### config.mk
export PLATFORM = asap7
export DESIGN_NAME = weight_sequencer_flat
export DESIGN_NICKNAME = d
export VERILOG_FILES = /design/src/rtl/weight_pkg.sv /design/src/rtl/weight_sequencer_if.sv /design/src/rtl/nested_loop_counter.sv /design/src/rtl/weight_sequencer.sv /design/src/flat_wrapper.sv
export SDC_FILE = /design/constraint.sdc
export NUM_CORES = 1
export LEC_CHECK = 0
export ABC_CLOCK_PERIOD_IN_PS = 1150
export BUFFER_PORTS_ARGS = -buffer_cell BUFx2_ASAP7_75t_R
export CELL_PAD_IN_SITES_DETAIL_PLACEMENT = 1
export CELL_PAD_IN_SITES_GLOBAL_PLACEMENT = 2
export CORE_MARGIN = 1.2
export CORE_UTILIZATION = 40
export CORNER = WC
export CTS_CLUSTER_SIZE = 40
export DETAILED_ROUTE_END_ITERATION = 8
export HOLD_SLACK_MARGIN = 2.0
export PLACE_DENSITY_LB_ADDON = 0.2
export SKIP_LAST_GASP = 1
export SLEW_MARGIN = 20
export SYNTH_ARGS = -nofsm -noshare
export SYNTH_HDL_FRONTEND = slang
export SYNTH_HIERARCHICAL = 1
export SYNTH_MINIMUM_KEEP_SIZE = 0
export SYNTH_SLANG_ARGS = --single-unit
### constraint.sdc
# times in ps, capacitances in fF
create_clock -name clk -period 1150 [get_ports clk]
set_clock_uncertainty 20 [all_clocks]
set_input_delay 230 -clock clk [delete_from_list [all_inputs] [get_ports clk]]
set_output_delay 230 -clock clk [all_outputs]
set_load 1 [all_outputs]
### src/rtl/weight_pkg.sv
// rtl/weight_pkg.sv - shared types and widths for the weight request sequencer
package weight_pkg;

    localparam int OD_W    = 8;
    localparam int ID_W    = 4;
    localparam int CNT_W   = 12;
    localparam int OD_STEP = 2;

    typedef enum logic [1:0] {
        IDLE  = 2'd0,
        ISSUE = 2'd1,
        WAIT  = 2'd2,
        DONE  = 2'd3
    } seq_state_t;

endpackage

### src/rtl/weight_sequencer_if.sv
// rtl/weight_sequencer_if.sv - control, tile handshake and index bundle of the weight sequencer
interface weight_sequencer_if #(
    parameter int OD_W  = weight_pkg::OD_W,
    parameter int ID_W  = weight_pkg::ID_W,
    parameter int CNT_W = weight_pkg::CNT_W
);
    logic              start_i;
    logic              abort_i;
    logic [OD_W-1:0]   total_od_i;
    logic [ID_W:0]     total_id_i;
    logic              tile_ack_i;
    logic [OD_W-1:0]   weight_od1_o;
    logic [ID_W-1:0]   weight_id_o;
    logic              od2_valid_o;
    logic [OD_W-1:0]   total_od_o;
    logic              weight_req_o;
    logic              busy_o;
    logic              done_o;
    logic [CNT_W-1:0]  tile_cnt_o;

    modport master (
        output start_i, abort_i, total_od_i, total_id_i, tile_ack_i,
        input  weight_od1_o, weight_id_o, od2_valid_o, total_od_o,
               weight_req_o, busy_o, done_o, tile_cnt_o
    );

    modport slave (
        input  start_i, abort_i, total_od_i, total_id_i, tile_ack_i,
        output weight_od1_o, weight_id_o, od2_valid_o, total_od_o,
               weight_req_o, busy_o, done_o, tile_cnt_o
    );
endinterface

### src/rtl/nested_loop_counter.sv
// rtl/nested_loop_counter.sv - inner/outer index counter; outer steps by OD_STEP
module nested_loop_counter
    import weight_pkg::*;
#(
    parameter int IN_W  = ID_W,
    parameter int OUT_W = OD_W
) (
    input  logic             clk,
    input  logic             rst_n,
    input  logic             clear,
    input  logic             advance,
    input  logic [IN_W:0]    inner_lim,
    input  logic [OUT_W-1:0] outer_lim,
    output logic [IN_W-1:0]  inner,
    output logic [OUT_W-1:0] outer,
    output logic             last
);
    logic [IN_W-1:0]  inner_q;
    logic [OUT_W-1:0] outer_q;
    logic [OUT_W:0]   next_outer;
    logic             inner_wrap;
    logic             outer_done;

    // One extra bit on both compares so the top index never wraps back to 0
    assign inner_wrap = ({1'b0, inner_q} + (IN_W+1)'(1)) >= inner_lim;
    assign next_outer = {1'b0, outer_q} + (OUT_W+1)'(OD_STEP);
    assign outer_done = next_outer >= {1'b0, outer_lim};
    assign last       = inner_wrap && outer_done;

    assign inner = inner_q;
    assign outer = outer_q;

    always_ff @(posedge clk or negedge rst_n) begin
        if (!rst_n) begin
            inner_q <= '0;
            outer_q <= '0;
        end else if (clear) begin
            inner_q <= '0;
            outer_q <= '0;
        end else if (advance) begin
            if (!inner_wrap) begin
                inner_q <= inner_q + IN_W'(1);
            end else begin
                inner_q <= '0;
                outer_q <= next_outer[OUT_W-1:0];
            end
        end
    end
endmodule

### src/rtl/weight_sequencer.sv
// rtl/weight_sequencer.sv - walks (od pair, id) tiles of a layer, one request per acknowledged tile
module weight_sequencer
    import weight_pkg::*;
#(
    parameter int OD_W  = weight_pkg::OD_W,
    parameter int ID_W  = weight_pkg::ID_W,
    parameter int CNT_W = weight_pkg::CNT_W
) (
    input  logic               clk,
    input  logic               reset,
    weight_sequencer_if.slave  bus
);
    seq_state_t       state;
    logic [OD_W-1:0]  tot_od_q;
    logic [ID_W:0]    tot_id_q;
    logic [CNT_W-1:0] cnt_q;
    logic             req_q;
    logic             busy_q;
    logic             done_q;
    logic [OD_W-1:0]  od1;
    logic [ID_W-1:0]  id;
    logic             last;
    logic             clear;
    logic             advance;

    // Abort wins over start and ack, so the counter must not move on that edge either
    assign clear   = (state == IDLE) && bus.start_i && !bus.abort_i;
    assign advance = (state == WAIT) && bus.tile_ack_i && !bus.abort_i && !last;

    nested_loop_counter #(
        .IN_W  (ID_W),
        .OUT_W (OD_W)
    ) u_loop (
        .clk       (clk),
        .rst_n     (reset),
        .clear     (clear),
        .advance   (advance),
        .inner_lim (tot_id_q),
        .outer_lim (tot_od_q),
        .inner     (id),
        .outer     (od1),
        .last      (last)
    );

    always_ff @(posedge clk or negedge reset) begin
        if (!reset) begin
            state    <= IDLE;
            tot_od_q <= '0;
            tot_id_q <= '0;
            cnt_q    <= '0;
            req_q    <= 1'b0;
            busy_q   <= 1'b0;
            done_q   <= 1'b0;
        end else begin
            req_q  <= 1'b0;
            done_q <= 1'b0;
            if (bus.abort_i) begin
                state  <= IDLE;
                busy_q <= 1'b0;
            end else begin
                case (state)
                    IDLE: begin
                        if (bus.start_i) begin
                            tot_od_q <= bus.total_od_i;
                            tot_id_q <= bus.total_id_i;
                            cnt_q    <= '0;
                            busy_q   <= 1'b1;
                            if (bus.total_od_i == '0 || bus.total_id_i == '0) begin
                                state  <= DONE;
                                done_q <= 1'b1;
                            end else begin
                                state <= ISSUE;
                                req_q <= 1'b1;
                            end
                        end
                    end
                    ISSUE: begin
                        state <= WAIT;
                    end
                    WAIT: begin
                        if (bus.tile_ack_i) begin
                            if (cnt_q != '1) cnt_q <= cnt_q + CNT_W'(1);
                            if (last) begin
                                state  <= DONE;
                                done_q <= 1'b1;
                            end else begin
                                state <= ISSUE;
                                req_q <= 1'b1;
                            end
                        end
                    end
                    DONE: begin
                        state  <= IDLE;
                        busy_q <= 1'b0;
                    end
                    default: begin
                        state  <= IDLE;
                        busy_q <= 1'b0;
                    end
                endcase
            end
        end
    end

    assign bus.weight_od1_o = od1;
    assign bus.weight_id_o  = id;
    assign bus.od2_valid_o  = ({1'b0, od1} + (OD_W+1)'(1)) < {1'b0, tot_od_q};
    assign bus.total_od_o   = tot_od_q;
    assign bus.weight_req_o = req_q;
    assign bus.busy_o       = busy_q;
    assign bus.done_o       = done_q;
    assign bus.tile_cnt_o   = cnt_q;
endmodule
### src/flat_wrapper.sv
// flat-port wrapper written by rule: the top's interface ports become plain ports
module weight_sequencer_flat import weight_pkg::*;
#(
    parameter int OD_W  = weight_pkg::OD_W,
    parameter int ID_W  = weight_pkg::ID_W,
    parameter int CNT_W = weight_pkg::CNT_W
)
  (clk, reset, bus_start_i, bus_abort_i, bus_total_od_i, bus_total_id_i, bus_tile_ack_i, bus_weight_od1_o, bus_weight_id_o, bus_od2_valid_o, bus_total_od_o, bus_weight_req_o, bus_busy_o, bus_done_o, bus_tile_cnt_o);
  weight_sequencer_if #(.OD_W(OD_W), .ID_W(ID_W), .CNT_W(CNT_W)) bus_i ();
  input  logic clk;
  input  logic reset;
  input wire logic [$bits(bus_i.start_i)-1:0] bus_start_i;
  input wire logic [$bits(bus_i.abort_i)-1:0] bus_abort_i;
  input wire logic [$bits(bus_i.total_od_i)-1:0] bus_total_od_i;
  input wire logic [$bits(bus_i.total_id_i)-1:0] bus_total_id_i;
  input wire logic [$bits(bus_i.tile_ack_i)-1:0] bus_tile_ack_i;
  output wire logic [$bits(bus_i.weight_od1_o)-1:0] bus_weight_od1_o;
  output wire logic [$bits(bus_i.weight_id_o)-1:0] bus_weight_id_o;
  output wire logic [$bits(bus_i.od2_valid_o)-1:0] bus_od2_valid_o;
  output wire logic [$bits(bus_i.total_od_o)-1:0] bus_total_od_o;
  output wire logic [$bits(bus_i.weight_req_o)-1:0] bus_weight_req_o;
  output wire logic [$bits(bus_i.busy_o)-1:0] bus_busy_o;
  output wire logic [$bits(bus_i.done_o)-1:0] bus_done_o;
  output wire logic [$bits(bus_i.tile_cnt_o)-1:0] bus_tile_cnt_o;
  assign bus_i.start_i = bus_start_i;
  assign bus_i.abort_i = bus_abort_i;
  assign bus_i.total_od_i = bus_total_od_i;
  assign bus_i.total_id_i = bus_total_id_i;
  assign bus_i.tile_ack_i = bus_tile_ack_i;
  assign bus_weight_od1_o = bus_i.weight_od1_o;
  assign bus_weight_id_o = bus_i.weight_id_o;
  assign bus_od2_valid_o = bus_i.od2_valid_o;
  assign bus_total_od_o = bus_i.total_od_o;
  assign bus_weight_req_o = bus_i.weight_req_o;
  assign bus_busy_o = bus_i.busy_o;
  assign bus_done_o = bus_i.done_o;
  assign bus_tile_cnt_o = bus_i.tile_cnt_o;
  weight_sequencer #(.OD_W(OD_W), .ID_W(ID_W), .CNT_W(CNT_W)) u_core (.clk(clk), .reset(reset), .bus(bus_i));
endmodule
==> results.py, run 1 <==
metrics = {
    "status": {
        "status": "completed",
    },
    "worst_setup_path": {
        "rr_worst_depth": 12,
        "cp_slowest_cell": "DFFASRHQNx1",
        "r2r_end": "u_core/u_loop/outer[5]",
        "crit_path_start_kind": "flop",
        "r2r_slack_ps": 395,
        "cp-end-kind": "output port",
        "cp.required_ps": 900,
        "crit_type": "flop to output port",
        "r2r_start": "u_core/u_loop/outer[2]",
        "critPathMaxStageDelay_ps": 141,
        "crit_chain": "INVx1, INVx1, AO221x1, AO32x1, OA211x2, OA211x2, BUFx2",
        "critical_path_peak_fanout": 9,
        "arrival_ps": 575,
    },
    "timing": {
        "fin_tns_setup_ps": 0,
        "slew-limit-headroom_pct": 31.7,
        "hold_violations": 0,
        "fmax_mhz": 1210,
        "tightestPinTransition_ps": 218,
        "min_period_ps": 825,
        "slew_viol_final": 0,
        "rsz0062_at_grt": "false",
        "setup_viol": 0,
        "period_share_pct": 71.7,
    },
    "clock_network": {
        "clock_sinks": 41,
        "path_clk_slew_ps": 61,
        "cts_hold_buf": 0,
        "cts_setup_buffers": 0,
        "cts_buffer_depth": 2,
        "htree_levels": 2,
        "cts_resized": 0,
        "cts_made_buffers": 5,
        "cts_tree": "done",
        "root_buffer": "BUFx2",
        "clk_latency_ps": 83,
    },
    "route": {
        "firstDrtPassIters": 3,
        "wl_per_cell_um": 1.93,
        "drtIter0Drc": 83,
        "wl_m4_um": 56,
        "wl_m3_um": 457,
        "vias": 3309,
        "vias_per_cell": 6.81,
        "drt-total-wl_um": 940,
        "ant_nets": 0,
        "wl_m2_um": 394,
        "drt_drc_violations_left": 0,
    },
    "synthesis": {
        "syn_area_um2": 42.3,
        "ys_types": 41,
        "syn_inst": 332,
        "synth_flop_cell": "DFFASRHQNx1",
        "synth-seq-cells": 41,
        "yosysWarnings": 34,
        "synth-seq-area-share_pct": 36.7,
        "synth_area_per_cell_um2": 0.127,
        "synth_async_sr_flop_share_pct": 100,
    },
    "final_layout": {
        "fin_nets": 430,
        "utilization_pct": 48.4,
        "layout-drive-gt1-share_pct": 30.3,
        "antenna_cells": 0,
        "area.growth.synth_to_final_pct": 16.6,
    },
    "hold_path": {
        "hold_path_class": "flop to flop",
        "hold_depth": 1,
        "hold_end": "u_core/bus.tile_cnt_o[11]",
        "min_from": "u_core/bus.tile_cnt_o[11]",
    },
    "floorplan": {
        "core_area_um2": 102,
        "placementRows": 37,
        "die_w_um": 12.7,
        "die_area_um2": 161,
        "initial_core_util_pct": 41.5,
        "io_pins": 54,
        "die_y_um": 12.7,
    },
    "job": {
        "maxCapViolations": 0,
    },
    "global_route": {
        "grt_max_degree": 34,
        "grtUsageTotal_pct": 7.20,
        "overflow": 0,
        "first_global_vias": 3217,
        "grt_pass1_wl_mm": 1.55,
    },
    "place": {
        "dpl.hpwl_um": 733,
        "place.gp.congestion": 0.524,
        "io_buffers": 52,
    },
    "power": {
        "power_density_nw_per_um2": 2180,
        "cellLeakagePower_nw": 514,
        "power.total_mw": 0.107,
        "ir_drop_mv": 0.670,
    },
}
==> power by group <==
part | internal [mW] | leakage [nW] | switching, mW
registers | 0.0312 | 83.6 | 0.00837
logic | 0.0227 | 415 | 0.0228
clock network | 0.0109 | 15.6 | 0.0109
total | 0.0648 | 514 | 0.0421
==> final cells by class <==
type	instances	area [um^2]
clock buffer	8	0.919
multi-input combinational	213	22.6
fill	738	52.6
tie	42	1.84
sequential	41	15.5
timing repair buffer	53	3.86
inverter	55	2.41
tap	74	2.16
==> flip-flops by register name, indices dropped and copies added (netlist names) <==
signal / count
u_core/bus.tile_cnt_o: 12
u_core/bus.total_od_o: 8
u_core/u_loop/outer: 7
u_core/tot_id_q: 5
u_core/u_loop/inner: 4
u_core/state: 2
u_core/bus.busy_o: 1
u_core/bus.done_o: 1
u_core/bus.weight_req_o: 1
==> per-stage QoR <==
| step | hold WS, ps | instance area (um^2) | setup slack, ps | instances |
|---|---|---|---|---|
| floorplan | 65.3 | 44.0 | 452 | 371 |
| global placement | 71.1 | 48.4 | 408 | 478 |
| detailed placement | 72.5 | 48.4 | 396 | 478 |
| CTS | 71.0 | 49.3 | 325 | 486 |
| global route | 73.0 | 49.3 | 300 | 486 |
| finish | 70.3 | 49.3 | 325 | 486 |
==> cells in the mapped netlist (all sizes together), types with 8 or more instances <==
library cell | number | area share, %
OA21 | 14 | 3.4
OR4 | 12 | 2.9
NOR2 | 19 | 3.9
AND2 | 13 | 2.7
OA211 | 14 | 3.9
DFFASRHQN | 41 | 37
NAND2 | 8 | 1.7
OR3 | 16 | 3.3
AO21 | 26 | 5.4
INV | 55 | 5.7
AOI21 | 12 | 3.3
BUF | 20 | 3.8
AND3 | 16 | 3.3
OAI21 | 11 | 3.0
==> cells in the final DEF, fill, tap and decap left out, types with 11 or more instances in the layout <==
cell / Yosys / layout
AND2x2: 13 / 13
AND3x1: 16 / 16
AO21x1: 26 / 26
AOI21x1: 12 / 12
BUFx2: 15 / 58
DFFASRHQNx1: 41 / 41
INVx1: 55 / 55
NOR2x1: 19 / 19
OA211x2: 14 / 14
OA21x2: 14 / 14
OAI21x1: 11 / 11
OR3x1: 16 / 16
OR4x1: 12 / 12
TIEHIx1: 2 / 41
==> worst max-delay path by stage <==
stage	startpoint	to	slack (ps)	cells past startpoint
after floorplan	u_core/u_loop/outer[3]	u_core/u_loop/outer[5]	452	14
after global placement	u_core/u_loop/outer[2]	u_core/u_loop/outer[5]	408	12
after global routing	u_core/u_loop/outer[1]	bus_od2_valid_o	300	7
final	u_core/u_loop/outer[1]	bus_od2_valid_o	325	7
after CTS	u_core/u_loop/outer[1]	bus_od2_valid_o	325	7
after detailed placement	u_core/u_loop/outer[1]	u_core/u_loop/outer[5]	396	12
==> cell families after synthesis <==
kind of cell | synth area share, %
other | 0.310
buffers and inverters | 9.51
AND/OR/NAND/NOR | 22.6
adder cells (fa/ha/maj) | 1.41
XOR/XNOR | 3.03
flip-flops | 36.7
AO/OA/AOI/OAI | 26.4
==> worst max-delay path: cells and delay by family, from the launching register on <==
kind / cells / cell delay [ps]
AO/OA/AOI/OAI: 4 / 202
flip-flops: 1 / 141
buffers and inverters: 3 / 148
==> layer usage <==
layer | vias to the layer above | part of all wire (%) | track usage (%)
M1 | 1265 | - | -
M2 | 1892 | 42 | 16.2
M3 | 121 | 49 | 14.4
M4 | 31 | 6.0 | 2.35
M5 | 0 | 3.3 | 2.14
M6 | 0 | 0 | 0
M7 | - | 0 | 0
Note: power is estimated with default switching activity, not from simulation.
==> run 2: changes to the inputs <==
- ABC_CLOCK_PERIOD_IN_PS: 1150 -> 740
- CORE_UTILIZATION: 40 -> 33
- clock period: 1150 -> 740 ps (I/O delays scaled with it)
==> run 2 against run 1 <==
Compared with the run above:
- final cell count up 3.7%
- global-route usage is 0.79 points lower
- utilization is 7.9 points lower
- register-to-register slack got worse by 360 ps
- largest power group unchanged
- non-clock buffer count is 10 higher
- first-iteration DRC count grew 2.4%
- largest cell class unchanged
- setup slack got worse by 300 ps
- routed wire length grew 6.2%
- sequential cell count unchanged
- total power is 59% higher
==> results.py, run 2 (synthesis gave the netlist of run 1 again) <==
metrics = {
    "place": {
        "dpl.hpwl_um": 793,
        "place.gp.congestion": 0.530,
        "io_buffers": 52,
        "place_ws_ps": 38.9,
        "dp.cells": 496,
    },
    "floorplan": {
        "initial_core_util_pct": 34.0,
        "placementRows": 41,
        "io_pins": 54,
        "core_area_um2": 124,
        "die_w_um": 13.7,
        "die_area_um2": 188,
        "die_y_um": 13.7,
    },
    "worst_setup_path": {
        "critical_path_peak_fanout": 8,
        "crit_path_start_kind": "flop",
        "cp_slowest_cell": "DFFASRHQNx1",
        "arrival_ps": 545,
        "crit_type": "flop to output port",
        "crit_chain": "BUFx2, INVx1, BUFx3, INVx1, AO221x1, AO32x1, OA211x2, OA211x2, BUFx2",
        "critPathBufInv": 5,
        "cp.required_ps": 572,
        "critPathTopFamily": "compound AO/OA/AOI/OAI gates",
        "cp-end-kind": "output port",
        "critPathMaxStageDelay_ps": 97,
    },
    "timing": {
        "setup_viol": 0,
        "rsz0062_at_grt": "false",
        "min_period_ps": 713,
        "period_share_pct": 96.3,
        "hold_slack_ps": 59.9,
        "tightestPinTransition_ps": 154,
        "slew-limit-headroom_pct": 51.9,
        "slew_viol_final": 0,
        "fin_tns_setup_ps": 0,
        "fmax_mhz": 1400,
        "hold_violations": 0,
        "timing.final.ws_setup_ps": 27.3,
    },
    "route": {
        "wl_per_cell_um": 1.98,
        "drt_drc_violations_left": 0,
        "drt-total-wl_um": 998,
        "ant_nets": 0,
        "vias_per_cell": 6.62,
        "firstDrtPassIters": 2,
        "drtIter0Drc": 85,
        "vias": 3338,
    },
    "global_route": {
        "first_global_vias": 3079,
        "grt_pass1_wl_mm": 1.60,
        "overflow": 0,
        "grtUsageTotal_pct": 6.41,
        "grt_max_degree": 23,
    },
    "final_layout": {
        "fill_cells": 834,
        "antenna_cells": 0,
        "area.growth.synth_to_final_pct": 19.1,
        "utilization_pct": 40.5,
        "layout_commonest_cell": "BUFx2",
        "layout-drive-gt1-share_pct": 32.0,
        "final_cell_mix": "63 x BUFx2, 55 x INVx1, 41 x DFFASRHQNx1, 41 x TIEHIx1, 26 x AO21x1",
        "fin_nets": 440,
        "largest_reg_flops": 12,
        "stdcell_count": 504,
    },
    "hold_path": {
        "hold_path_class": "input pin to asynchronous set/reset pin",
    },
    "clock_network": {
        "htree_levels": 2,
        "clock_sinks": 41,
        "cts_made_buffers": 5,
        "cts_tree": "done",
        "root_buffer": "BUFx4",
        "cts_buffer_depth": 2,
        "clk_latency_ps": 81,
        "path_clk_slew_ps": 36,
        "cts_setup_buffers": 0,
    },
    "job": {
        "maxCapViolations": 0,
    },
    "power": {
        "ir_drop_mv": 1.23,
        "cellLeakagePower_nw": 533,
        "power_density_nw_per_um2": 3380,
    },
    "status": {
        "status": "completed",
    },
}
## run 2: cell count changes in the layout (fill, tap and decap cells not counted)
cell and change:
BUFx8 -2, BUFx4 +5, BUFx2 +5, BUFx10 +1
BUFx3 +1
## run 2: layer usage
| metal | routed length (um) | global-route usage, % | share of wire, % | vias to the layer above |
|---|---|---|---|---|
| M7 | 0 | 0 | 0 | - |
| M6 | 0 | 0 | 0 | 0 |
| M5 | 31 | 1.97 | 3.1 | 0 |
| M4 | 52 | 1.70 | 5.2 | 30 |
| M3 | 477 | 12.4 | 48 | 161 |
| M2 | 436 | 15.2 | 44 | 1862 |
| M1 | - | - | - | 1285 |
## run 2: cell type report
| type | instances | area (um^2) | share of cell area, % |
|---|---|---|---|
| clock buffer | 8 | 0.991 | 1.97 |
| inverter | 55 | 2.41 | 4.77 |
| multi-input combinational | 213 | 22.6 | 44.9 |
| sequential | 41 | 15.5 | 30.8 |
| tap | 82 | 2.39 | 4.75 |
| tie | 42 | 1.84 | 3.65 |
| timing repair buffer | 63 | 4.61 | 9.14 |
## run 2: per-stage QoR
stage	power, mW	area [um^2]
after global routing	0.179	50.4
final	0.170	50.4
after detailed placement	0.136	49.4
after floorplan	0.119	44.0
after CTS	0.172	50.4
after global placement	0.136	49.4
## run 2: power by group
group / internal (mW) / total [mW] / switching [mW]
clock network: 0.0194 / 0.0361 / 0.0166
logic: 0.0363 / 0.0739 / 0.0371
registers: 0.0487 / 0.0605 / 0.0118
total: 0.104 / 0.170 / 0.0655
## run 2: final timing paths
| path | endpoint | slack, ps | depth (start not counted) | startpoint |
|---|---|---|---|---|
| max | bus_od2_valid_o | 27 | 9 | u_core/u_loop/outer[1] |
| min | u_core/bus.total_od_o[5] | 60 | 1 | reset |
| max reg2reg | u_core/u_loop/outer[3] | 34 | 12 | u_core/u_loop/outer[5] |
| min reg2reg | u_core/bus.tile_cnt_o[5] | 69 | 1 | u_core/bus.tile_cnt_o[5] |
| max in group asynchronous | u_core/bus.total_od_o[1] | 485 | 2 | reset |
| min in group clk | u_core/bus.tile_cnt_o[5] | 69 | 1 | u_core/bus.tile_cnt_o[5] |
## run 2: repair_timing
item / CTS / global route
resized for setup: 0 / 1
hold buffers: 0 / 0
endpoints found under the setup margin: 0 / 1
hold endpoints to repair: 0 / 0
## run 2: worst register-to-register path: stages, from the launching register on
cell,delay (ps)
DFFASRHQNx1,106
OR5x1,108
OA211x2,66
AO21x1,35
OR3x1,47
OR4x1,57
AOI21x1,29
INVx1,24
AND2x2,36
BUFx2,52
AND2x2,46
AO21x1,29
OA211x2,52
